Note: the PDK is modified. The flow below ran on ASAP7 with modified .lib files, in which the cells' delays, pin capacitances and power were randomly rescaled. The results are therefore not those of the original ASAP7. The other PDK files (.lef, .gds, wire RC) are unchanged.

`src/rtl/imm_encoder.sv`:
```
// imm_encoder: packs RV32I instruction fields and an immediate into a 32-bit
// instruction word (formats R/I/S/B/U/J) and flags immediates that cannot be
// represented. Two-stage valid/ready pipeline: S1 holds the encoded word and
// error flag, S2 is the output register. A saturating counter tracks how many
// errored entries have been delivered downstream.
module imm_encoder #(
  parameter bit CHECK_EN = 1'b1,
  parameter int CNT_W    = 16
) (
  input  logic             clk,
  input  logic             rst_n,
  input  logic             in_valid,
  output logic             in_ready,
  input  logic [2:0]       in_fmt,
  input  logic [6:0]       in_opcode,
  input  logic [4:0]       in_rd,
  input  logic [2:0]       in_funct3,
  input  logic [4:0]       in_rs1,
  input  logic [4:0]       in_rs2,
  input  logic [6:0]       in_funct7,
  input  logic [31:0]      in_imm,
  output logic             out_valid,
  input  logic             out_ready,
  output logic [31:0]      out_instr,
  output logic             out_err,
  output logic [CNT_W-1:0] err_cnt
);

  typedef enum logic [2:0] {
    FMT_R = 3'd0,
    FMT_I = 3'd1,
    FMT_S = 3'd2,
    FMT_B = 3'd3,
    FMT_U = 3'd4,
    FMT_J = 3'd5
  } fmt_e;

  logic        s1_valid;
  logic [31:0] s1_instr;
  logic        s1_err;

  logic [31:0] enc_instr;
  logic        enc_range_err;
  logic        enc_illegal;
  logic        enc_err;

  logic        s2_free;
  logic        s1_free;
  logic        s1_to_s2;
  logic        accept;

  // A stage can take a new entry when it is empty or its occupant leaves this cycle.
  assign s2_free  = !out_valid || out_ready;
  assign s1_free  = !s1_valid || s2_free;
  assign s1_to_s2 = s1_valid && s2_free;
  assign in_ready = !s1_valid || !out_valid || out_ready;
  assign accept   = in_valid && in_ready;

  // Field packing and range check; sign-extension checks require the bits above
  // the encodable range to be all copies of the top encodable bit.
  always_comb begin
    enc_instr     = 32'd0;
    enc_range_err = 1'b0;
    enc_illegal   = 1'b0;
    case (fmt_e'(in_fmt))
      FMT_R: begin
        enc_instr = {in_funct7, in_rs2, in_rs1, in_funct3, in_rd, in_opcode};
      end
      FMT_I: begin
        enc_instr     = {in_imm[11:0], in_rs1, in_funct3, in_rd, in_opcode};
        enc_range_err = !((&in_imm[31:11]) || !(|in_imm[31:11]));
      end
      FMT_S: begin
        enc_instr     = {in_imm[11:5], in_rs2, in_rs1, in_funct3, in_imm[4:0], in_opcode};
        enc_range_err = !((&in_imm[31:11]) || !(|in_imm[31:11]));
      end
      FMT_B: begin
        enc_instr     = {in_imm[12], in_imm[10:5], in_rs2, in_rs1, in_funct3,
                         in_imm[4:1], in_imm[11], in_opcode};
        enc_range_err = !((&in_imm[31:12]) || !(|in_imm[31:12])) || in_imm[0];
      end
      FMT_U: begin
        enc_instr     = {in_imm[31:12], in_rd, in_opcode};
        enc_range_err = |in_imm[11:0];
      end
      FMT_J: begin
        enc_instr     = {in_imm[20], in_imm[10:1], in_imm[11], in_imm[19:12],
                         in_rd, in_opcode};
        enc_range_err = !((&in_imm[31:20]) || !(|in_imm[31:20])) || in_imm[0];
      end
      default: begin
        enc_instr   = 32'd0;
        enc_illegal = 1'b1;
      end
    endcase
    // Illegal formats are always flagged; range errors only when checking is enabled.
    enc_err = enc_illegal || (CHECK_EN && enc_range_err);
  end

  // Stage 1: capture the encoded word on accept, drain into stage 2 when it frees up.
  always_ff @(posedge clk or negedge rst_n) begin
    if (!rst_n) begin
      s1_valid <= 1'b0;
      s1_instr <= 32'd0;
      s1_err   <= 1'b0;
    end else if (s1_free) begin
      s1_valid <= accept;
      if (accept) begin
        s1_instr <= enc_instr;
        s1_err   <= enc_err;
      end
    end
  end

  // Stage 2 (output register): held stable while the consumer stalls.
  always_ff @(posedge clk or negedge rst_n) begin
    if (!rst_n) begin
      out_valid <= 1'b0;
      out_instr <= 32'd0;
      out_err   <= 1'b0;
    end else if (s2_free) begin
      out_valid <= s1_to_s2;
      if (s1_to_s2) begin
        out_instr <= s1_instr;
        out_err   <= s1_err;
      end
    end
  end

  // Saturating count of errored entries consumed downstream.
  always_ff @(posedge clk or negedge rst_n) begin
    if (!rst_n) begin
      err_cnt <= '0;
    end else if (out_valid && out_ready && out_err && (err_cnt != {CNT_W{1'b1}})) begin
      err_cnt <= err_cnt + CNT_W'(1);
    end
  end

endmodule

```
`config.mk`:
```
export PLATFORM = asap7
export DESIGN_NAME = imm_encoder
export DESIGN_NICKNAME = d
export VERILOG_FILES = /design/src/rtl/imm_encoder.sv
export SDC_FILE = /design/constraint.sdc
export NUM_CORES = 1
export LEC_CHECK = 0
export BUFFER_PORTS_ARGS = -buffer_cell BUFx2_ASAP7_75t_R
export CAP_MARGIN = 15
export CORE_ASPECT_RATIO = 0.9
export CORE_UTILIZATION = 25
export CORNER = WC
export DETAILED_ROUTE_END_ITERATION = 10
export GPL_TIMING_DRIVEN = 0
export PLACE_DENSITY = 0.53
export SYNTH_ARGS = -nofsm -noshare
export SYNTH_HDL_FRONTEND = slang
export SYNTH_SLANG_ARGS = --single-unit
export TNS_END_PERCENT = 10
export WC_NLDM_LIB_FILES = /design/modified/asap7sc7p5t_AO_RVT_SS_nldm_211120.lib /design/modified/asap7sc7p5t_INVBUF_RVT_SS_nldm_220122.lib /design/modified/asap7sc7p5t_OA_RVT_SS_nldm_211120.lib /design/modified/asap7sc7p5t_SIMPLE_RVT_SS_nldm_211120.lib /design/modified/asap7sc7p5t_SEQ_RVT_SS_nldm_220123.lib
```
`constraint.sdc`:
```
# times in ps, capacitances in fF
create_clock -name clk -period 543 [get_ports clk]
set_clock_uncertainty 15 [all_clocks]
set_input_delay 54.3 -clock clk [delete_from_list [all_inputs] [get_ports clk]]
set_output_delay 54.3 -clock clk [all_outputs]
set_load 1 [all_outputs]
```
`asap7_excerpts/config.mk`:
```
# From asap7/config.mk (excerpt)
# The design's config.mk overrides what is set with ?=.
export DONT_USE_CELLS          = *x1p*_ASAP7* *xp*_ASAP7*
export DONT_USE_CELLS          += SDF* ICG*
export MIN_ROUTING_LAYER       ?= M2
export MIN_CLK_ROUTING_LAYER   ?= M4
export MAX_ROUTING_LAYER       ?= M7
```
`asap7_excerpts/tech.lef`:
```
# From asap7/lef/asap7_tech_1x_201209.lef (excerpt)
LAYER M2
  TYPE ROUTING ;
  DIRECTION HORIZONTAL ;
  WIDTH 0.018 ;
  PITCH 0.045 0.036 ;
END M2
LAYER M3
  TYPE ROUTING ;
  DIRECTION VERTICAL ;
  PITCH 0.036 ;
  WIDTH 0.018 ;
END M3
LAYER M4
  TYPE ROUTING ;
  DIRECTION HORIZONTAL ;
  PITCH 0.048 ;
  WIDTH 0.024 ;
END M4
LAYER M5
  TYPE ROUTING ;
  DIRECTION VERTICAL ;
  PITCH 0.048 ;
  WIDTH 0.024 ;
END M5
LAYER M6
  TYPE ROUTING ;
  DIRECTION HORIZONTAL ;
  PITCH 0.064 ;
  WIDTH 0.032 ;
END M6
LAYER M7
  TYPE ROUTING ;
  DIRECTION VERTICAL ;
  PITCH 0.064 ;
  WIDTH 0.032 ;
  TYPE ROUTING ;
  DIRECTION VERTICAL ;
END M7
# From asap7/lef/asap7sc7p5t_28_R_1x_220121a.lef (excerpt)
SITE asap7sc7p5t
  CLASS CORE ;
  SIZE 0.054 BY 0.270 ;
END asap7sc7p5t
```
`asap7_excerpts/setRC.tcl`:
```
# From asap7/setRC.tcl (excerpt)
# kohm/um and fF/um, for estimates until the routed wires are extracted.
set_layer_rc -layer M2 -resistance 4.62311E-02 -capacitance 1.84542E-01
set_layer_rc -layer M3 -resistance 3.63251E-02 -capacitance 1.53955E-01
set_layer_rc -layer M4 -resistance 2.03083E-02 -capacitance 1.89434E-01
set_layer_rc -layer M5 -resistance 1.93005E-02 -capacitance 1.71593E-01
set_layer_rc -layer M6 -resistance 1.18619E-02 -capacitance 1.76146E-01
set_layer_rc -layer M7 -resistance 1.25311E-02 -capacitance 1.47030E-01
set_wire_rc -signal -resistance 3.23151E-02 -capacitance 1.73323E-01
set_wire_rc -clock -resistance 5.13971E-02 -capacitance 1.44549E-01
```
`asap7_excerpts/modified/cells.lib`:
```
/* modified .lib (not the original values) */
/* An excerpt, not the whole library; the values are the modified ones that the flow read. Cells:
   for some kinds of gate, the type with the most total area after synthesis of the first run. It
   also covers part of the worst setup path after synthesis of the first run. Some of that path's
   arcs have their delay table, with only the index points near the path's slews and loads. Further
   tables are examples, with their first few index points only. Units and nominal conditions, the
   same in each file, are given once. Everything else is left out. */
/* /design/modified/asap7sc7p5t_AO_RVT_SS_nldm_211120.lib (modified) */
library (asap7sc7p5t_AO_RVT_SS_nldm_211120) {
  delay_model : table_lookup;
  capacitive_load_unit (1,ff);
  leakage_power_unit : "1pW";
  time_unit : "1ps";
  voltage_unit : "1V";
  nom_voltage : 0.63;
  lu_table_template (delay_template_7x7_x1) {
    variable_1 : input_net_transition;
    variable_2 : total_output_net_capacitance;
  }
  cell (AO221x1_ASAP7_75t_R) {
    area : 0.1458;
    leakage_power () {
      value : 947.117;
    }
    pin (Y) {
      direction : output;
      function : "(A1 * A2) + (B1 * B2) + (C)";
      timing () {
        related_pin : "A1";
        timing_sense : positive_unate;
        timing_type : combinational;
        cell_rise (delay_template_7x7_x1) {
          index_1 ("5, 10, 20");
          index_2 ("0.72, 1.44, 2.88");
          values ( \
            "55.907, 64.6754, 79.9477", \
            "58.0933, 66.881, 82.1663", \
            "62.8719, 71.6478, 86.9162" \
          );
        }
      }
    }
    pin (A1) {
      direction : input;
      capacitance : 0.406554;
      rise_capacitance : 0.403917;
      fall_capacitance : 0.406554;
    }
    pin (A2) {
      direction : input;
      capacitance : 0.376341;
      rise_capacitance : 0.375496;
      fall_capacitance : 0.376341;
    }
    pin (B1) {
      direction : input;
      capacitance : 0.4498;
      rise_capacitance : 0.449697;
      fall_capacitance : 0.4498;
    }
    pin (B2) {
      direction : input;
      capacitance : 0.419487;
      rise_capacitance : 0.419487;
      fall_capacitance : 0.415682;
    }
    pin (C) {
      direction : input;
      capacitance : 0.416542;
      rise_capacitance : 0.412646;
      fall_capacitance : 0.416542;
    }
  }
}
/* /design/modified/asap7sc7p5t_INVBUF_RVT_SS_nldm_220122.lib (modified) */
library (asap7sc7p5t_INVBUF_RVT_SS_nldm_211120) {
  lu_table_template (delay_template_7x7_x1) {
    variable_1 : input_net_transition;
    variable_2 : total_output_net_capacitance;
  }
  power_lut_template (power_template_7x7_x1) {
    variable_1 : input_transition_time;
    variable_2 : total_output_net_capacitance;
  }
  cell (BUFx2_ASAP7_75t_R) {
    area : 0.0729;
    leakage_power () {
      value : 1621.87;
    }
    pin (Y) {
      direction : output;
      function : "A";
      timing () {
        related_pin : "A";
        timing_sense : positive_unate;
        timing_type : combinational;
        cell_rise (delay_template_7x7_x1) {
          index_1 ("5, 10");
          index_2 ("1.44, 2.88");
          values ( \
            "27.0919, 32.9723", \
            "29.1977, 35.1044" \
          );
        }
      }
    }
    pin (A) {
      direction : input;
      capacitance : 0.552085;
      rise_capacitance : 0.552085;
      fall_capacitance : 0.551949;
    }
  }
  cell (INVx1_ASAP7_75t_R) {
    area : 0.04374;
    leakage_power () {
      value : 572.798;
    }
    pin (Y) {
      direction : output;
      function : "!A";
      timing () {
        related_pin : "A";
        timing_sense : negative_unate;
        timing_type : combinational;
        cell_rise (delay_template_7x7_x1) {
          index_1 ("5, 10, 20");
          index_2 ("0.72, 1.44");
          values ( \
            "13.1156, 19.3028", \
            "15.4513, 21.6811", \
            "20.0772, 26.438" \
          );
        }
      }
      internal_power () {
        related_pin : "A";
        rise_power (power_template_7x7_x1) {
          index_1 ("5, 10");
          index_2 ("0.72, 1.44");
          values ( \
            "0.11793, 0.119751", \
            "0.114559, 0.117154" \
          );
        }
      }
    }
    pin (A) {
      direction : input;
      capacitance : 0.607704;
      rise_capacitance : 0.607704;
      fall_capacitance : 0.607018;
    }
  }
}
/* /design/modified/asap7sc7p5t_OA_RVT_SS_nldm_211120.lib (modified) */
library (asap7sc7p5t_OA_RVT_SS_nldm_211120) {
  lu_table_template (delay_template_7x7_x1) {
    variable_1 : input_net_transition;
    variable_2 : total_output_net_capacitance;
  }
  power_lut_template (power_template_7x7_x1) {
    variable_1 : input_transition_time;
    variable_2 : total_output_net_capacitance;
  }
  cell (OA21x2_ASAP7_75t_R) {
    area : 0.10206;
    leakage_power () {
      value : 1672.11;
    }
    pin (Y) {
      direction : output;
      function : "(A1 * B) + (A2 * B)";
      timing () {
        related_pin : "A1";
        timing_sense : positive_unate;
        timing_type : combinational;
        cell_rise (delay_template_7x7_x1) {
          index_1 ("5, 10");
          index_2 ("1.44, 2.88");
          values ( \
            "27.1776, 32.3995", \
            "28.5556, 33.7847" \
          );
        }
      }
      internal_power () {
        related_pin : "B";
        when : "(!A1 * A2)";
        rise_power (power_template_7x7_x1) {
          index_1 ("5, 10");
          index_2 ("1.44, 2.88");
          values ( \
            "0.198222, 0.206929", \
            "0.195448, 0.203849" \
          );
        }
      }
    }
    pin (A1) {
      direction : input;
      capacitance : 0.487355;
      rise_capacitance : 0.482914;
      fall_capacitance : 0.487355;
    }
    pin (A2) {
      direction : input;
      capacitance : 0.515778;
      rise_capacitance : 0.515778;
      fall_capacitance : 0.515038;
    }
    pin (B) {
      direction : input;
      capacitance : 0.505028;
      rise_capacitance : 0.505028;
      fall_capacitance : 0.49927;
    }
  }
}
/* /design/modified/asap7sc7p5t_SIMPLE_RVT_SS_nldm_211120.lib (modified) */
library (asap7sc7p5t_SIMPLE_RVT_SS_nldm_211120) {
  lu_table_template (delay_template_7x7_x1) {
    variable_1 : input_net_transition;
    variable_2 : total_output_net_capacitance;
  }
  cell (AND2x2_ASAP7_75t_R) {
    area : 0.08748;
    leakage_power () {
      value : 1987.44;
    }
    pin (Y) {
      direction : output;
      function : "(A * B)";
      timing () {
        related_pin : "A";
        timing_sense : positive_unate;
        timing_type : combinational;
        cell_rise (delay_template_7x7_x1) {
          index_1 ("5, 10");
          index_2 ("1.44, 2.88");
          values ( \
            "33.148, 39.7945", \
            "34.8184, 41.4616" \
          );
        }
      }
    }
    pin (A) {
      direction : input;
      capacitance : 0.492246;
      rise_capacitance : 0.492246;
      fall_capacitance : 0.480869;
    }
    pin (B) {
      direction : input;
      capacitance : 0.539427;
      rise_capacitance : 0.538877;
      fall_capacitance : 0.539427;
    }
  }
  cell (MAJx2_ASAP7_75t_R) {
    area : 0.13122;
    leakage_power () {
      value : 2583.02;
    }
    pin (Y) {
      direction : output;
      function : "(A * B) + (A * C) + (B * C)";
      timing () {
        related_pin : "A";
        timing_sense : positive_unate;
        timing_type : combinational;
        cell_rise (delay_template_7x7_x1) {
          index_1 ("5, 10");
          index_2 ("1.44, 2.88, 5.76");
          values ( \
            "39.6375, 46.9994, 59.748", \
            "41.5442, 48.8856, 61.6497" \
          );
        }
      }
    }
    pin (A) {
      direction : input;
      capacitance : 0.516968;
      rise_capacitance : 0.516702;
      fall_capacitance : 0.516968;
    }
    pin (B) {
      direction : input;
      capacitance : 0.972994;
      rise_capacitance : 0.965182;
      fall_capacitance : 0.972994;
    }
    pin (C) {
      direction : input;
      capacitance : 0.820838;
      rise_capacitance : 0.820838;
      fall_capacitance : 0.81925;
    }
  }
  cell (NAND2x1_ASAP7_75t_R) {
    area : 0.08748;
    leakage_power () {
      value : 1315.67;
    }
    pin (Y) {
      direction : output;
      function : "(!A) + (!B)";
    }
    pin (A) {
      direction : input;
      capacitance : 0.860156;
      rise_capacitance : 0.860156;
      fall_capacitance : 0.829951;
    }
    pin (B) {
      direction : input;
      capacitance : 0.859733;
      rise_capacitance : 0.859647;
      fall_capacitance : 0.859733;
    }
  }
  cell (NAND2x2_ASAP7_75t_R) {
    area : 0.1458;
    pin (Y) {
      direction : output;
      function : "(!A) + (!B)";
      timing () {
        related_pin : "B";
        timing_sense : negative_unate;
        timing_type : combinational;
        cell_rise (delay_template_7x7_x1) {
          index_1 ("20, 40");
          index_2 ("1.44, 2.88, 5.76");
          values ( \
            "26.9137, 34.1939, 48.7855", \
            "35.3686, 44.9578, 60.0169" \
          );
        }
      }
    }
    pin (A) {
      direction : input;
      capacitance : 1.66583;
      rise_capacitance : 1.66583;
      fall_capacitance : 1.60921;
    }
    pin (B) {
      direction : input;
      capacitance : 1.77718;
      rise_capacitance : 1.77718;
      fall_capacitance : 1.77504;
    }
  }
  cell (NOR2x1_ASAP7_75t_R) {
    area : 0.08748;
    leakage_power () {
      value : 1082.02;
    }
    pin (Y) {
      direction : output;
      function : "(!A * !B)";
      timing () {
        related_pin : "A";
        timing_sense : negative_unate;
        timing_type : combinational;
        cell_rise (delay_template_7x7_x1) {
          index_1 ("5, 10");
          index_2 ("0.72, 1.44, 2.88");
          values ( \
            "12.8291, 17.1072, 25.57", \
            "14.3307, 18.6405, 27.1381" \
          );
        }
      }
    }
    pin (A) {
      direction : input;
      capacitance : 0.770968;
      rise_capacitance : 0.748735;
      fall_capacitance : 0.770968;
    }
    pin (B) {
      direction : input;
      capacitance : 0.783636;
      rise_capacitance : 0.783636;
      fall_capacitance : 0.782223;
    }
  }
  cell (OR3x1_ASAP7_75t_R) {
    area : 0.08748;
    leakage_power () {
      value : 1153.67;
    }
    pin (Y) {
      direction : output;
      function : "(A) + (B) + (C)";
      timing () {
        related_pin : "B";
        timing_sense : positive_unate;
        timing_type : combinational;
        cell_fall (delay_template_7x7_x1) {
          index_1 ("20, 40, 80, 160");
          index_2 ("1.44, 2.88, 5.76");
          values ( \
            "52.6736, 61.9728, 77.9463", \
            "57.1716, 66.4313, 82.4215", \
            "65.1243, 74.7156, 90.8378", \
            "76.544, 86.4618, 103.064" \
          );
        }
      }
      timing () {
        related_pin : "C";
        timing_sense : positive_unate;
        timing_type : combinational;
        cell_fall (delay_template_7x7_x1) {
          index_1 ("20, 40");
          index_2 ("1.44, 2.88");
          values ( \
            "53.3651, 62.6644", \
            "57.1402, 66.4077" \
          );
        }
      }
    }
    pin (A) {
      direction : input;
      capacitance : 0.516228;
      rise_capacitance : 0.516228;
      fall_capacitance : 0.515533;
    }
    pin (B) {
      direction : input;
      capacitance : 0.480249;
      rise_capacitance : 0.47405;
      fall_capacitance : 0.480249;
    }
    pin (C) {
      direction : input;
      capacitance : 0.480739;
      rise_capacitance : 0.472341;
      fall_capacitance : 0.480739;
    }
  }
  cell (OR4x1_ASAP7_75t_R) {
    area : 0.10206;
    pin (Y) {
      direction : output;
      function : "(A) + (B) + (C) + (D)";
      timing () {
        related_pin : "A";
        timing_sense : positive_unate;
        timing_type : combinational;
        cell_fall (delay_template_7x7_x1) {
          index_1 ("40, 80, 160");
          index_2 ("0.72, 1.44, 2.88, 5.76");
          values ( \
            "58.9561, 65.4389, 75.8279, 93.0523", \
            "69.2812, 75.9225, 86.4775, 103.746", \
            "83.8537, 90.5987, 101.491, 119.356" \
          );
        }
      }
    }
    pin (A) {
      direction : input;
      capacitance : 0.520749;
      rise_capacitance : 0.520749;
      fall_capacitance : 0.5181;
    }
    pin (B) {
      direction : input;
      capacitance : 0.479287;
      rise_capacitance : 0.473272;
      fall_capacitance : 0.479287;
    }
    pin (C) {
      direction : input;
      capacitance : 0.475502;
      rise_capacitance : 0.46807;
      fall_capacitance : 0.475502;
    }
    pin (D) {
      direction : input;
      capacitance : 0.493449;
      rise_capacitance : 0.484374;
      fall_capacitance : 0.493449;
    }
  }
  cell (OR5x1_ASAP7_75t_R) {
    area : 0.11664;
    pin (Y) {
      direction : output;
      function : "(A) + (B) + (C) + (D) + (E)";
      timing () {
        related_pin : "E";
        timing_sense : positive_unate;
        timing_type : combinational;
        cell_fall (delay_template_7x7_x1) {
          index_1 ("20, 40");
          index_2 ("1.44, 2.88");
          values ( \
            "83.2185, 94.73", \
            "86.3905, 97.9325" \
          );
        }
      }
    }
    pin (A) {
      direction : input;
      capacitance : 0.454075;
      rise_capacitance : 0.454075;
      fall_capacitance : 0.452117;
    }
    pin (B) {
      direction : input;
      capacitance : 0.408655;
      rise_capacitance : 0.402793;
      fall_capacitance : 0.408655;
    }
    pin (C) {
      direction : input;
      capacitance : 0.407202;
      rise_capacitance : 0.399571;
      fall_capacitance : 0.407202;
    }
    pin (D) {
      direction : input;
      capacitance : 0.408406;
      rise_capacitance : 0.399417;
      fall_capacitance : 0.408406;
    }
    pin (E) {
      direction : input;
      capacitance : 0.44337;
      rise_capacitance : 0.433452;
      fall_capacitance : 0.44337;
    }
  }
  cell (TIEHIx1_ASAP7_75t_R) {
    area : 0.04374;
    leakage_power () {
      value : 0.86896;
    }
    pin (H) {
      direction : output;
      function : "1";
    }
  }
  cell (XNOR2x2_ASAP7_75t_R) {
    area : 0.16038;
    leakage_power () {
      value : 2591.17;
    }
    pin (Y) {
      direction : output;
      function : "(A * B) + (!A * !B)";
      timing () {
        related_pin : "A";
        timing_sense : positive_unate;
        timing_type : combinational;
        when : "B";
        cell_rise (delay_template_7x7_x1) {
          index_1 ("5, 10, 20");
          index_2 ("1.44, 2.88, 5.76");
          values ( \
            "27.0698, 32.0655, 40.6972", \
            "28.1932, 33.1907, 41.8233", \
            "30.4073, 35.3957, 44.031" \
          );
        }
      }
    }
    pin (A) {
      direction : input;
      capacitance : 0.830016;
      rise_capacitance : 0.829267;
      fall_capacitance : 0.830016;
    }
    pin (B) {
      direction : input;
      capacitance : 0.790088;
      rise_capacitance : 0.790088;
      fall_capacitance : 0.711756;
    }
  }
}
/* /design/modified/asap7sc7p5t_SEQ_RVT_SS_nldm_220123.lib (modified) */
library (asap7sc7p5t_SEQ_RVT_SS_nldm_220123) {
  lu_table_template (delay_template_7x7) {
    variable_1 : input_net_transition;
    variable_2 : total_output_net_capacitance;
  }
  power_lut_template (passive_power_template_7x1) {
    variable_1 : input_transition_time;
  }
  cell (DFFASRHQNx1_ASAP7_75t_R) {
    area : 0.37908;
    leakage_power () {
      value : 2442.68;
    }
    pin (QN) {
      direction : output;
      function : "IQN";
      timing () {
        related_pin : "CLK";
        timing_sense : non_unate;
        timing_type : rising_edge;
        cell_fall (delay_template_7x7) {
          index_1 ("5, 10");
          index_2 ("1.44, 2.88, 5.76, 11.52");
          values ( \
            "98.6682, 114.283, 136.888, 172.821", \
            "100.707, 116.325, 138.915, 174.887" \
          );
        }
      }
    }
    pin (CLK) {
      direction : input;
      capacitance : 0.403603;
      rise_capacitance : 0.403603;
      fall_capacitance : 0.403058;
      internal_power () {
        when : "(!D * !RESETN * !SETN * !QN)";
        rise_power (passive_power_template_7x1) {
          index_1 ("5, 10");
          values ( \
            "0.229249, 0.227552" \
          );
        }
      }
    }
    pin (D) {
      direction : input;
      capacitance : 0.490864;
      rise_capacitance : 0.490864;
      fall_capacitance : 0.485174;
    }
    pin (RESETN) {
      direction : input;
      capacitance : 0.654743;
      rise_capacitance : 0.654743;
      fall_capacitance : 0.651991;
    }
    pin (SETN) {
      direction : input;
      capacitance : 0.954561;
      rise_capacitance : 0.954561;
      fall_capacitance : 0.954087;
    }
    ff (IQN,IQNN) {
      clear : "!SETN";
      clocked_on : "CLK";
      next_state : "!D";
      preset : "!RESETN";
    }
  }
}
```
The following results are with the modified .lib, not the original.
* Word level (Yosys, flattened, before mapping)
Index checks and enable logic that the tools add are counted.
Cells by class: equal/unequal tests 6, reductions and logical operators 35, $add $sub $neg 1, mux-type cells 3
Operator list (count):
- $pmux W32 S6 | 1
- $reduce_or A12 Y1 | 2
- $reduce_and A21 Y1 | 1
- $reduce_or A21 Y1 | 1
- $reduce_and A20 Y1 | 1
- $reduce_or A20 Y1 | 1
- $add A16 B1 Y16 const B | 1
- $ne A16 B16 Y1 const B | 1
- $reduce_and A12 Y1 | 1
- $logic_or A1 B1 Y1 | 10
- $logic_not A1 Y1 | 8
- $eq A3 B2 Y1 const B | 2
- $eq A3 B3 Y1 const B | 2
- $reduce_or A6 Y1 | 1
- $logic_and A1 B1 Y1 | 5
- $pmux W1 S4 | 1
- $reduce_and A2 Y1 | 2
- $eq A3 B1 Y1 const B | 1
- $logic_not A3 Y1 | 1
- $reduce_or A2 Y1 | 1
- $mux W1 | 1
Storage, ports and cells: logic and storage cells 52, input bits 71, register bits 84

* Longest topological paths before layout
Gate-level depths: netlist of the first run.
depth in word-level cells 7, gate-level depth with buffers 6

* Least setup slack after synthesis of the first run
No wires, ideal clock.
path kind reg-to-reg, start point reg err_cnt[0], end point reg err_cnt[15], setup slack 40.0 ps, data required time 481.8 ps, stages on the path, launching flop included 6, arrival 441.8 ps, cell sequence DFFASRHQNx1 -> OR4x1 -> OR5x1 -> OR3x1 -> OR3x1 -> NAND2x2
Between the ends: word-level cells in the longest chain between the ends 2, elaborated cells on any way between the ends 3, classes of those cells 1 x add/sub; 1 x eq/ne; 1 x reduce/logical
RTL lines:
- start: declaration | RTL line 26 | output logic [CNT_W-1:0] err_cnt
- start signal: assignment | RTL line 135 | err_cnt <= err_cnt + CNT_W'(1);
- branches (longest 2 deep; another with $add A16 B1 Y16)
Parallel ways; which one is timed is not known. A chain may end at the register's enable or synchronous reset.

* Final worst setup path of the first run
start point reg err_cnt[0], end point reg err_cnt[10]
Same word-level chain as after synthesis.

* The excerpt's cells in the synthesized netlist of the first run
Cells by type:
- DFFASRHQNx1 | count 84, area of all instances 31.843 um^2
- OA21x2 | count 60, area of all instances 6.124 um^2
- INVx1 | count 77, area of all instances 3.368 um^2
- OR3x1 | count 34, area of all instances 2.974 um^2
- NAND2x1 | count 28, area of all instances 2.449 um^2
- AO221x1 | count 16, area of all instances 2.333 um^2
- XNOR2x2 | count 11, area of all instances 1.764 um^2
- BUFx2 | count 21, area of all instances 1.531 um^2
- OR4x1 | count 10, area of all instances 1.021 um^2
- AND2x2 | count 10, area of all instances 0.875 um^2
- NOR2x1 | count 6, area of all instances 0.525 um^2
- OR5x1 | count 3, area of all instances 0.350 um^2
- NAND2x2 | count 2, area of all instances 0.292 um^2
- MAJx2 | count 1, area of all instances 0.131 um^2
- TIEHIx1 | count 1, area of all instances 0.044 um^2
- types not in the excerpt (17) | count 63, area of all instances 6.896 um^2
- all cells | count 427, area of all instances 62.519 um^2

* Cell delays on the worst setup path before layout of the first run
No wires, ideal clock.
Start of the path: path kind reg-to-reg, launch clock arrival 0.0 ps
Arcs:
- DFFASRHQNx1 | arc CLK to QN, transitions rise to fall, input slew 0.0 ps, load 3.71 fF, arc delay 118.8 ps, arrival at the output 118.8 ps
- OR4x1 | arc A to Y, transitions fall to fall, input slew 74.7 ps, load 1.88 fF, arc delay 77.7 ps, arrival at the output 196.5 ps
- OR5x1 | arc E to Y, transitions fall to fall, input slew 36.5 ps, load 2.37 fF, arc delay 93.3 ps, arrival at the output 289.8 ps
- OR3x1 | arc B to Y, transitions fall to fall, input slew 45.3 ps, load 2.13 fF, arc delay 62.7 ps, arrival at the output 352.5 ps
- OR3x1 | arc C to Y, transitions fall to fall, input slew 33.9 ps, load 2.29 fF, arc delay 61.5 ps, arrival at the output 414.0 ps
- NAND2x2 | arc B to Y, transitions fall to rise, input slew 36.3 ps, load 0.49 fF, arc delay 27.8 ps, arrival at the output 441.8 ps
At the end point: arrival 441.8 ps, data required time 481.8 ps, setup slack 40.0 ps

The following results are with the modified .lib, not the original.
==> flow_metrics.py, run 1 <==
metrics = {
    "run_status": {
        "status": "finished clean",
    },
    "global_route": {
        "grt_pass1_wl_um": 2553,
        "grt_overflow": 0,
        "grt_pass1_vias": 4766,
        "gr-usage-all-layers": 0.06468,
        "grt_max_degree": 34,
    },
    "floorplan": {
        "dieArea_um2": 317.4,
        "core_um2": 247.0,
        "die_y_um": 17.00,
        "rows": 55,
        "die_w_um": 18.67,
        "start_util": 0.2531,
        "io_pins": 122,
    },
    "sta": {
        "fmax_mhz": 1907,
        "hold_violations": 0,
        "slew_viol_final": 0,
        "rsz0062_at_grt": "no",
        "worstMarginPinSlew_ps": 191.8,
        "max_slew_margin": 0.4006,
        "min_period_ps": 524.3,
        "finalCritPeriodShare": 0.9656,
        "setup_viol": 0,
        "tns_ps": 0,
    },
    "yosys": {
        "ys_types": 32,
        "synth_top_area_frac": 0.5093,
        "yosys.area_share.simple": 0.1768,
        "netlist_instances": 427,
        "synth.largest_area_cell": "DFFASRHQNx1",
        "yosysWarnings": 1,
        "synthXorXnorAreaFrac": 0.03102,
        "avgSynthCellArea_um2": 0.1464,
        "seq_area_frac_synth": 0.5093,
        "synth_area_um2": 62.52,
        "synth_compound_area_frac": 0.2008,
        "synth_comb_area_leader": "compound AO/OA/AOI/OAI gates",
        "synth-seq-cells": 84,
        "synth_fa_ha_area_frac": 0.002099,
        "ys_top_cells_by_area": "DFFASRHQNx1 51%, OA21x2 9.8%, INVx1 5.4%",
    },
    "layout": {
        "stdcell_count": 798,
        "layout-drive-gt1-share": 0.4259,
        "n_antenna_cell": 0,
        "fin_nets": 754,
        "layout_common_cells": "179 x BUFx2, 84 x DFFASRHQNx1, 84 x TIEHIx1, 77 x INVx1, 60 x OA21x2",
        "area_growth_syn_to_layout_pct": 34.26,
        "final_common_cell": "BUFx2",
    },
    "critical_path": {
        "r2r-start": "err_cnt[0]",
        "startpoint_type": "flop",
        "end_kind": "flop",
        "arrival_ps": 588,
        "crit_fanout": 5,
        "worstPathRequired_ps": 607,
        "crit_type": "reg -> reg",
        "startpoint": "err_cnt[0]",
    },
    "min_path": {
        "holdCritStartpoint": "in_imm[2]",
        "hold_class": "in -> reg",
    },
    "cts": {
        "h-tree-depth": 3,
        "cts.sinks": 84,
        "clock_latency_ps": 108,
        "clkSlewWorstSetupHoldPaths_ps": 46,
        "cts_buffers": 9,
        "clockRootBuffer": "BUFx4",
        "cts_buffer_depth": 2,
        "cts_tree": "done",
    },
    "pwr": {
        "power_density_nw_per_um2": 6013,
        "ir_worst_vdd_mv": 4.109,
        "p_leak_nw": 553.8,
    },
    "route": {
        "drtAntennaViolNets": 0,
        "vias": 5088,
        "drt_iter0_markers": 177,
        "drc": 0,
        "wl_per_cell_um": 2.093,
        "finalWirelength_um": 1670,
        "first_pass_iters": 5,
        "routed_via_density": 6.376,
    },
    "place": {
        "gp_congestion": 0.5432,
        "dp.cells": 743,
        "port-buffer-count": 121,
        "dp_hpwl_um": 1308,
    },
    "job": {
        "maxCapViolations": 0,
    },
}
power breakdown:
group,internal (mW),switching (mW)
registers,0.182,0.0161
logic,0.107,0.0641
clock network,0.0832,0.0521
synth_stat cells:
library cell,count
OAI21x1,5
OR4x2,4
INVx2,1
NOR2x1,6
NAND2x1,28
BUFx2,21
AND4x1,5
OA21x2,60
AND3x1,8
OR3x1,34
MAJx2,1
XNOR2x1,1
XNOR2x2,11
OR4x1,10
OR2x2,1
AND5x1,1
INVx1,77
AO21x1,12
OR3x2,1
NOR3x1,2
NAND2x2,2
AO22x1,7
AO32x1,10
AO221x1,16
OR5x2,2
AOI22x1,1
AOI21x1,1
DFFASRHQNx1,84
TIEHIx1,1
OA211x2,1
AND2x2,10
OR5x1,3
registers in the layout (all words and copies together) (netlist names):
signal and count:
s1_err 1, out_instr 32, out_valid 1, err_cnt 16, s1_instr 32, out_err 1
s1_valid 1
stage by stage:
stage	hold slack, ps	setup WS, ps	power (mW)	instance area (um^2)	util
5_1_grt	0.4009	8.179	0.5232	83.94	0.3398
2_1_floorplan	8.227	40.01	0.3092	66.15	-
3_5_place_dp	64.70	14.80	0.3692	78.79	0.3190
4_1_cts	0.5636	8.317	0.5070	83.27	0.3371
6_report	5.792	18.68	0.5047	83.94	0.3398
3_3_place_gp	63.85	19.13	0.3663	78.18	0.3165
timing repair:
item | 4_1_cts | 5_1_grt
hold endpoints to repair | 44 | 7
setup endpoints to repair | 0 | 13
resized for setup | 0 | 1
setup buffers | 0 | 1
hold buffers | 30 | 8
area by class of cell:
class,instances,area [um^2]
buffer,21,1.545
inverter,78,3.426
timing repair buffer,162,12.28
fill,1199,163.0
sequential,84,31.84
clock buffer,12,1.939
clock inverter,4,0.3499
tie,84,3.674
multi-input combinational,243,25.68
tap,110,3.208
path summary, 6_finish.rpt:
| check | slack (ps) | endpoint | depth (start not counted) |
|---|---|---|---|
| setup / recovery | 19 | err_cnt[10] | 5 |
| setup reg to reg | 19 | err_cnt[10] | 5 |
| min in group asynchronous | 14 | s1_instr[9] | 4 |
| hold reg to reg | 94 | err_cnt[15] | 1 |
| hold / removal | 6 | s1_instr[9] | 3 |
| max in group asynchronous | 397 | s1_instr[8] | 4 |
routing by layer:
metal | vias to the layer above | routed length (um) | track usage
M5 | 2 | 59 | 0.01956
M4 | 74 | 175 | 0.02065
M2 | 2755 | 662 | 0.1558
M3 | 371 | 771 | 0.1221
M1 | 1886 | - | -
M7 | - | 0 | 0
M6 | 0 | 0 | 0
critical path, stage by stage (launching register included):
cell and delay (ps):
DFFASRHQNx1 131, OR4x1 81, OR5x1 98, OR3x2 73
OR3x1 56, XNOR2x2 39
logic make-up after synthesis:
group,after synthesis
other,1
and+or+nand+nor,117
AOI/OAI and AO/OA,113
xor gates and xnor gates,12
buffers and inverters,99
adders and majority gates,1
DFF,84
Power figures use the tool's default switching activity.
==> inputs of run 2 (changes only) <==
REMOVE_ABC_BUFFERS = 1   (was not set)
The following results are with the modified .lib, not the original.
==> flow_metrics.py, run 2 (synthesis gave the netlist of run 1 again) <==
metrics = {
    "run_status": {
        "status": "finished clean",
    },
    "cts": {
        "clkSlewWorstSetupHoldPaths_ps": 42,
        "cts.sinks": 84,
        "clock_latency_ps": 108,
        "clockRootBuffer": "BUFx4",
        "h-tree-depth": 3,
        "cts_buffer_depth": 2,
        "cts_tree": "done",
        "cts_buffers": 9,
    },
    "layout": {
        "area_growth_syn_to_layout_pct": 34.19,
        "layout-drive-gt1-share": 0.4271,
        "layout_common_cells": "170 x BUFx2, 84 x DFFASRHQNx1, 84 x TIEHIx1, 77 x INVx1, 60 x OA21x2",
        "n_antenna_cell": 0,
        "final_common_cell": "BUFx2",
        "fin_util": 0.3397,
        "stdcell_count": 796,
        "fin_nets": 752,
        "reg_top3": "out_instr x32, s1_instr x32, err_cnt x16",
        "design_area_um2": 83.89,
    },
    "critical_path": {
        "cp_slowest_cell": "DFFASRHQNx1",
        "ff2ff_path_depth": 5,
        "arrival_ps": 588,
        "crit_type": "reg -> reg",
        "cp_cell_sequence": "OR4x1 -> OR5x1 -> OR3x2 -> OR3x1 -> XNOR2x2",
        "cp_top_family": "simple AND/OR/NAND/NOR gates",
        "crit_fanout": 6,
        "cp_slowest_stage_delay_ps": 140,
        "end_kind": "flop",
        "worstPathRequired_ps": 604,
        "startpoint_type": "flop",
        "crit_cells": 5,
        "critical_path_buf_inv_count": 0,
    },
    "sta": {
        "rsz0062_at_grt": "no",
        "holdWs_ps": 8.759,
        "worstMarginPinSlew_ps": 171.0,
        "slew_viol_final": 0,
        "min_period_ps": 527.2,
        "setup_viol": 0,
        "max_slew_margin": 0.4655,
        "setup_ws_ps": 15.76,
        "hold_violations": 0,
        "tns_ps": 0,
        "finalCritPeriodShare": 0.9710,
        "fmax_mhz": 1897,
    },
    "floorplan": {
        "start_util": 0.2531,
        "dieArea_um2": 317.4,
        "rows": 55,
        "die_y_um": 17.00,
        "core_um2": 247.0,
        "io_pins": 122,
        "die_w_um": 18.67,
    },
    "route": {
        "drt_iter0_markers": 160,
        "drtAntennaViolNets": 0,
        "m2_length_um": 655,
        "first_pass_iters": 3,
        "route.m4.wl_um": 184,
        "wl_m3_um": 755,
        "wl_per_cell_um": 2.068,
        "vias": 5011,
        "finalWirelength_um": 1646,
        "drc": 0,
        "routed_via_density": 6.295,
    },
    "pwr": {
        "ir_worst_vdd_mv": 2.349,
        "power_density_nw_per_um2": 5662,
        "p_leak_nw": 554.7,
        "p_total_uw": 475.0,
    },
    "global_route": {
        "gr-usage-all-layers": 0.06391,
        "grt_pass1_vias": 4666,
        "grt_max_degree": 37,
        "grt_pass1_wl_um": 2513,
        "grt_overflow": 0,
    },
    "place": {
        "dpl_cell_area_um2": 78.54,
        "pre_cts_ws_ps": -34.77,
        "gp_congestion": 0.5271,
        "dp_hpwl_um": 1263,
        "port-buffer-count": 121,
        "dp.cells": 731,
    },
    "min_path": {
        "hold_class": "in -> reg",
        "hold_path_depth": 4,
    },
    "job": {
        "maxCapViolations": 0,
    },
}
==> run 2: cell types whose count changed in the layout (fill, tap and decap cells not counted), sizes merged <==
cell	change
INV	-1
BUF	-1
==> run 2: final cells by class <==
cell class,instances,area [um^2]
fill,1223,163.1
sequential,84,31.84
multi-input combinational,243,25.75
timing repair buffer,181,14.29
tie,84,3.674
inverter,78,3.426
tap,110,3.208
clock buffer,13,1.487
clock inverter,3,0.2187
==> run 2: final timing paths <==
path	from	endpoint	slack, ps
max in group asynchronous	rst_n	out_valid	405
min in group asynchronous	rst_n	out_instr[13]	9
setup / recovery	err_cnt[0]	err_cnt[10]	16
hold reg to reg	s1_err	s1_err	92
hold / removal	in_valid	s1_valid	9
setup reg to reg	err_cnt[0]	err_cnt[10]	16
==> run 2: routing by layer <==
layer	GRT usage	share of wire
M5	0.01409	0.032
M7	0	0
M2	0.1461	0.40
M4	0.03483	0.11
M3	0.1199	0.46
M6	0	0
==> run 2: timing repair <==
| item | 4_1_cts | 5_1_grt |
|---|---|---|
| setup buffers | 0 | 2 |
| hold endpoints to repair | 39 | 12 |
| pin swaps | 0 | 1 |
| setup endpoints to repair | 12 | 8 |
| resized for setup | 2 | 0 |
| hold buffers | 29 | 18 |
| cloned | 0 | 0 |
==> run 2: where the power goes <==
group	internal (mW)	switching (mW)	leakage (nW)
logic	0.108	0.0624	399
clock network	0.0563	0.0492	24.3
registers	0.182	0.0166	131
total	0.346	0.128	555
==> run 2: worst register-to-register path, stage by stage (launching register included) <==
cell and delay (ps):
DFFASRHQNx1 140, OR4x1 84, OR5x1 91, OR3x2 72
OR3x1 56, XNOR2x2 39
==> inputs of run 3 (changes only) <==
MAX_ROUTING_LAYER = M5   (was not set)
The following results are with the modified .lib, not the original.
==> flow_metrics.py, run 3 (synthesis gave the netlist of run 1 again) <==
metrics = {
    "sta": {
        "min_period_ps": 528.2,
        "max_slew_margin": 0.4669,
        "rsz0062_at_grt": "no",
        "holdWs_ps": 7.503,
        "finalCritPeriodShare": 0.9727,
        "setup_viol": 0,
        "fmax_mhz": 1893,
        "worstMarginPinSlew_ps": 170.6,
        "setup_ws_ps": 14.81,
        "tns_ps": 0,
        "slew_viol_final": 0,
        "hold_violations": 0,
    },
    "route": {
        "drtAntennaViolNets": 0,
        "first_pass_iters": 3,
        "wl_per_cell_um": 2.070,
        "drc": 0,
        "vias": 5037,
        "drt_iter0_markers": 162,
        "finalWirelength_um": 1648,
        "routed_via_density": 6.328,
    },
    "floorplan": {
        "die_w_um": 18.67,
        "die_y_um": 17.00,
        "io_pins": 122,
        "rows": 55,
        "core_um2": 247.0,
        "dieArea_um2": 317.4,
        "start_util": 0.2531,
    },
    "cts": {
        "clkSlewWorstSetupHoldPaths_ps": 44,
        "clockRootBuffer": "BUFx4",
        "clock_latency_ps": 109,
        "cts.sinks": 84,
        "cts_buffers": 9,
        "cts_tree": "done",
        "h-tree-depth": 3,
        "cts_buffer_depth": 2,
    },
    "layout": {
        "final_common_cell": "BUFx2",
        "stdcell_count": 796,
        "area_growth_syn_to_layout_pct": 34.19,
        "fin_util": 0.3397,
        "reg_top3": "out_instr x32, s1_instr x32, err_cnt x16",
        "layout-drive-gt1-share": 0.4271,
        "n_antenna_cell": 0,
        "design_area_um2": 83.89,
        "fill_cells": 1223,
        "fin_nets": 752,
        "layout_common_cells": "170 x BUFx2, 84 x DFFASRHQNx1, 84 x TIEHIx1, 77 x INVx1, 60 x OA21x2",
    },
    "critical_path": {
        "crit_type": "reg -> reg",
        "end_kind": "flop",
        "startpoint_type": "flop",
        "crit_fanout": 6,
        "worstPathRequired_ps": 604,
        "arrival_ps": 589,
    },
    "global_route": {
        "grt_use_m2": 0.1493,
        "grt_pass1_vias": 4705,
        "gr-usage-all-layers": 0.08339,
        "top_usage_layer": "M2",
        "grt.m3_usage": 0.1188,
        "m4_usage": 0.03135,
        "grt_overflow": 0,
        "grt_pass1_wl_um": 2500,
        "grt_max_degree": 37,
    },
    "place": {
        "port-buffer-count": 121,
        "dpl_cell_area_um2": 78.54,
        "pre_cts_ws_ps": -34.87,
        "gp_congestion": 0.5723,
        "dp.cells": 731,
        "dp_hpwl_um": 1263,
    },
    "pwr": {
        "p_leak_nw": 554.7,
        "ir_worst_vdd_mv": 2.347,
        "p_total_uw": 474.7,
        "power_density_nw_per_um2": 5659,
    },
    "min_path": {
        "hold_class": "in -> async",
    },
    "job": {
        "maxCapViolations": 0,
    },
    "run_status": {
        "status": "finished clean",
    },
}
-- run 3: cell counts in the layout (fill, tap and decap cells not counted) --
No cell type changed its count.
-- run 3: path summary, 6_finish.rpt --
| kind | cells past startpoint | slack [ps] | to | startpoint |
|---|---|---|---|---|
| worst max register to register | 5 | 15 | err_cnt[10] | err_cnt[0] |
| worst min register to register | 1 | 92 | s1_err | s1_err |
| worst max-delay path | 5 | 15 | err_cnt[10] | err_cnt[0] |
| max in group asynchronous | 4 | 406 | out_valid | rst_n |
| worst min-delay path | 4 | 8 | out_instr[13] | rst_n |
| min in group clk | 3 | 9 | s1_instr[12] | in_imm[12] |
-- run 3: power by group --
| group | switching [mW] | total [mW] | internal, mW |
|---|---|---|---|
| clock | 0.0489 | 0.105 | 0.0563 |
| sequential | 0.0165 | 0.199 | 0.182 |
| combinational | 0.0624 | 0.171 | 0.108 |
-- run 3: cell type report --
| type | count | area, um^2 | area share |
|---|---|---|---|
| Tap cell | 110 | 3.208 | 0.03823 |
| Clock inverter | 3 | 0.2187 | 0.002607 |
| Tie cell | 84 | 3.674 | 0.04380 |
| Multi-Input combinational cell | 243 | 25.75 | 0.3069 |
| Sequential cell | 84 | 31.84 | 0.3796 |
| Inverter | 78 | 3.426 | 0.04084 |
| Timing Repair Buffer | 181 | 14.29 | 0.1703 |
| Clock buffer | 13 | 1.487 | 0.01773 |
-- run 3: critical path, stage by stage, from the launching register on --
cell and delay (ps):
DFFASRHQNx1 140, OR4x1 84, OR5x1 91, OR3x2 72, OR3x1 56, XNOR2x2 39
-- run 3: repair_timing --
| item | in CTS | in global routing |
|---|---|---|
| setup buffers | 0 | 2 |
| hold endpoints to repair | 39 | 12 |
| pin swaps | 0 | 1 |
| resized for setup | 2 | 0 |
| endpoints found under the setup margin | 12 | 9 |
| hold buffers | 29 | 18 |
-- run 3: routing by layer --
layer,vias to the layer above,part of all wire,wire length [um]
M6,0,0,0
M5,0,0.033,55
M3,336,0.45,747
M7,-,0,0
M4,53,0.10,165
M2,2766,0.41,680
M1,1882,-,-
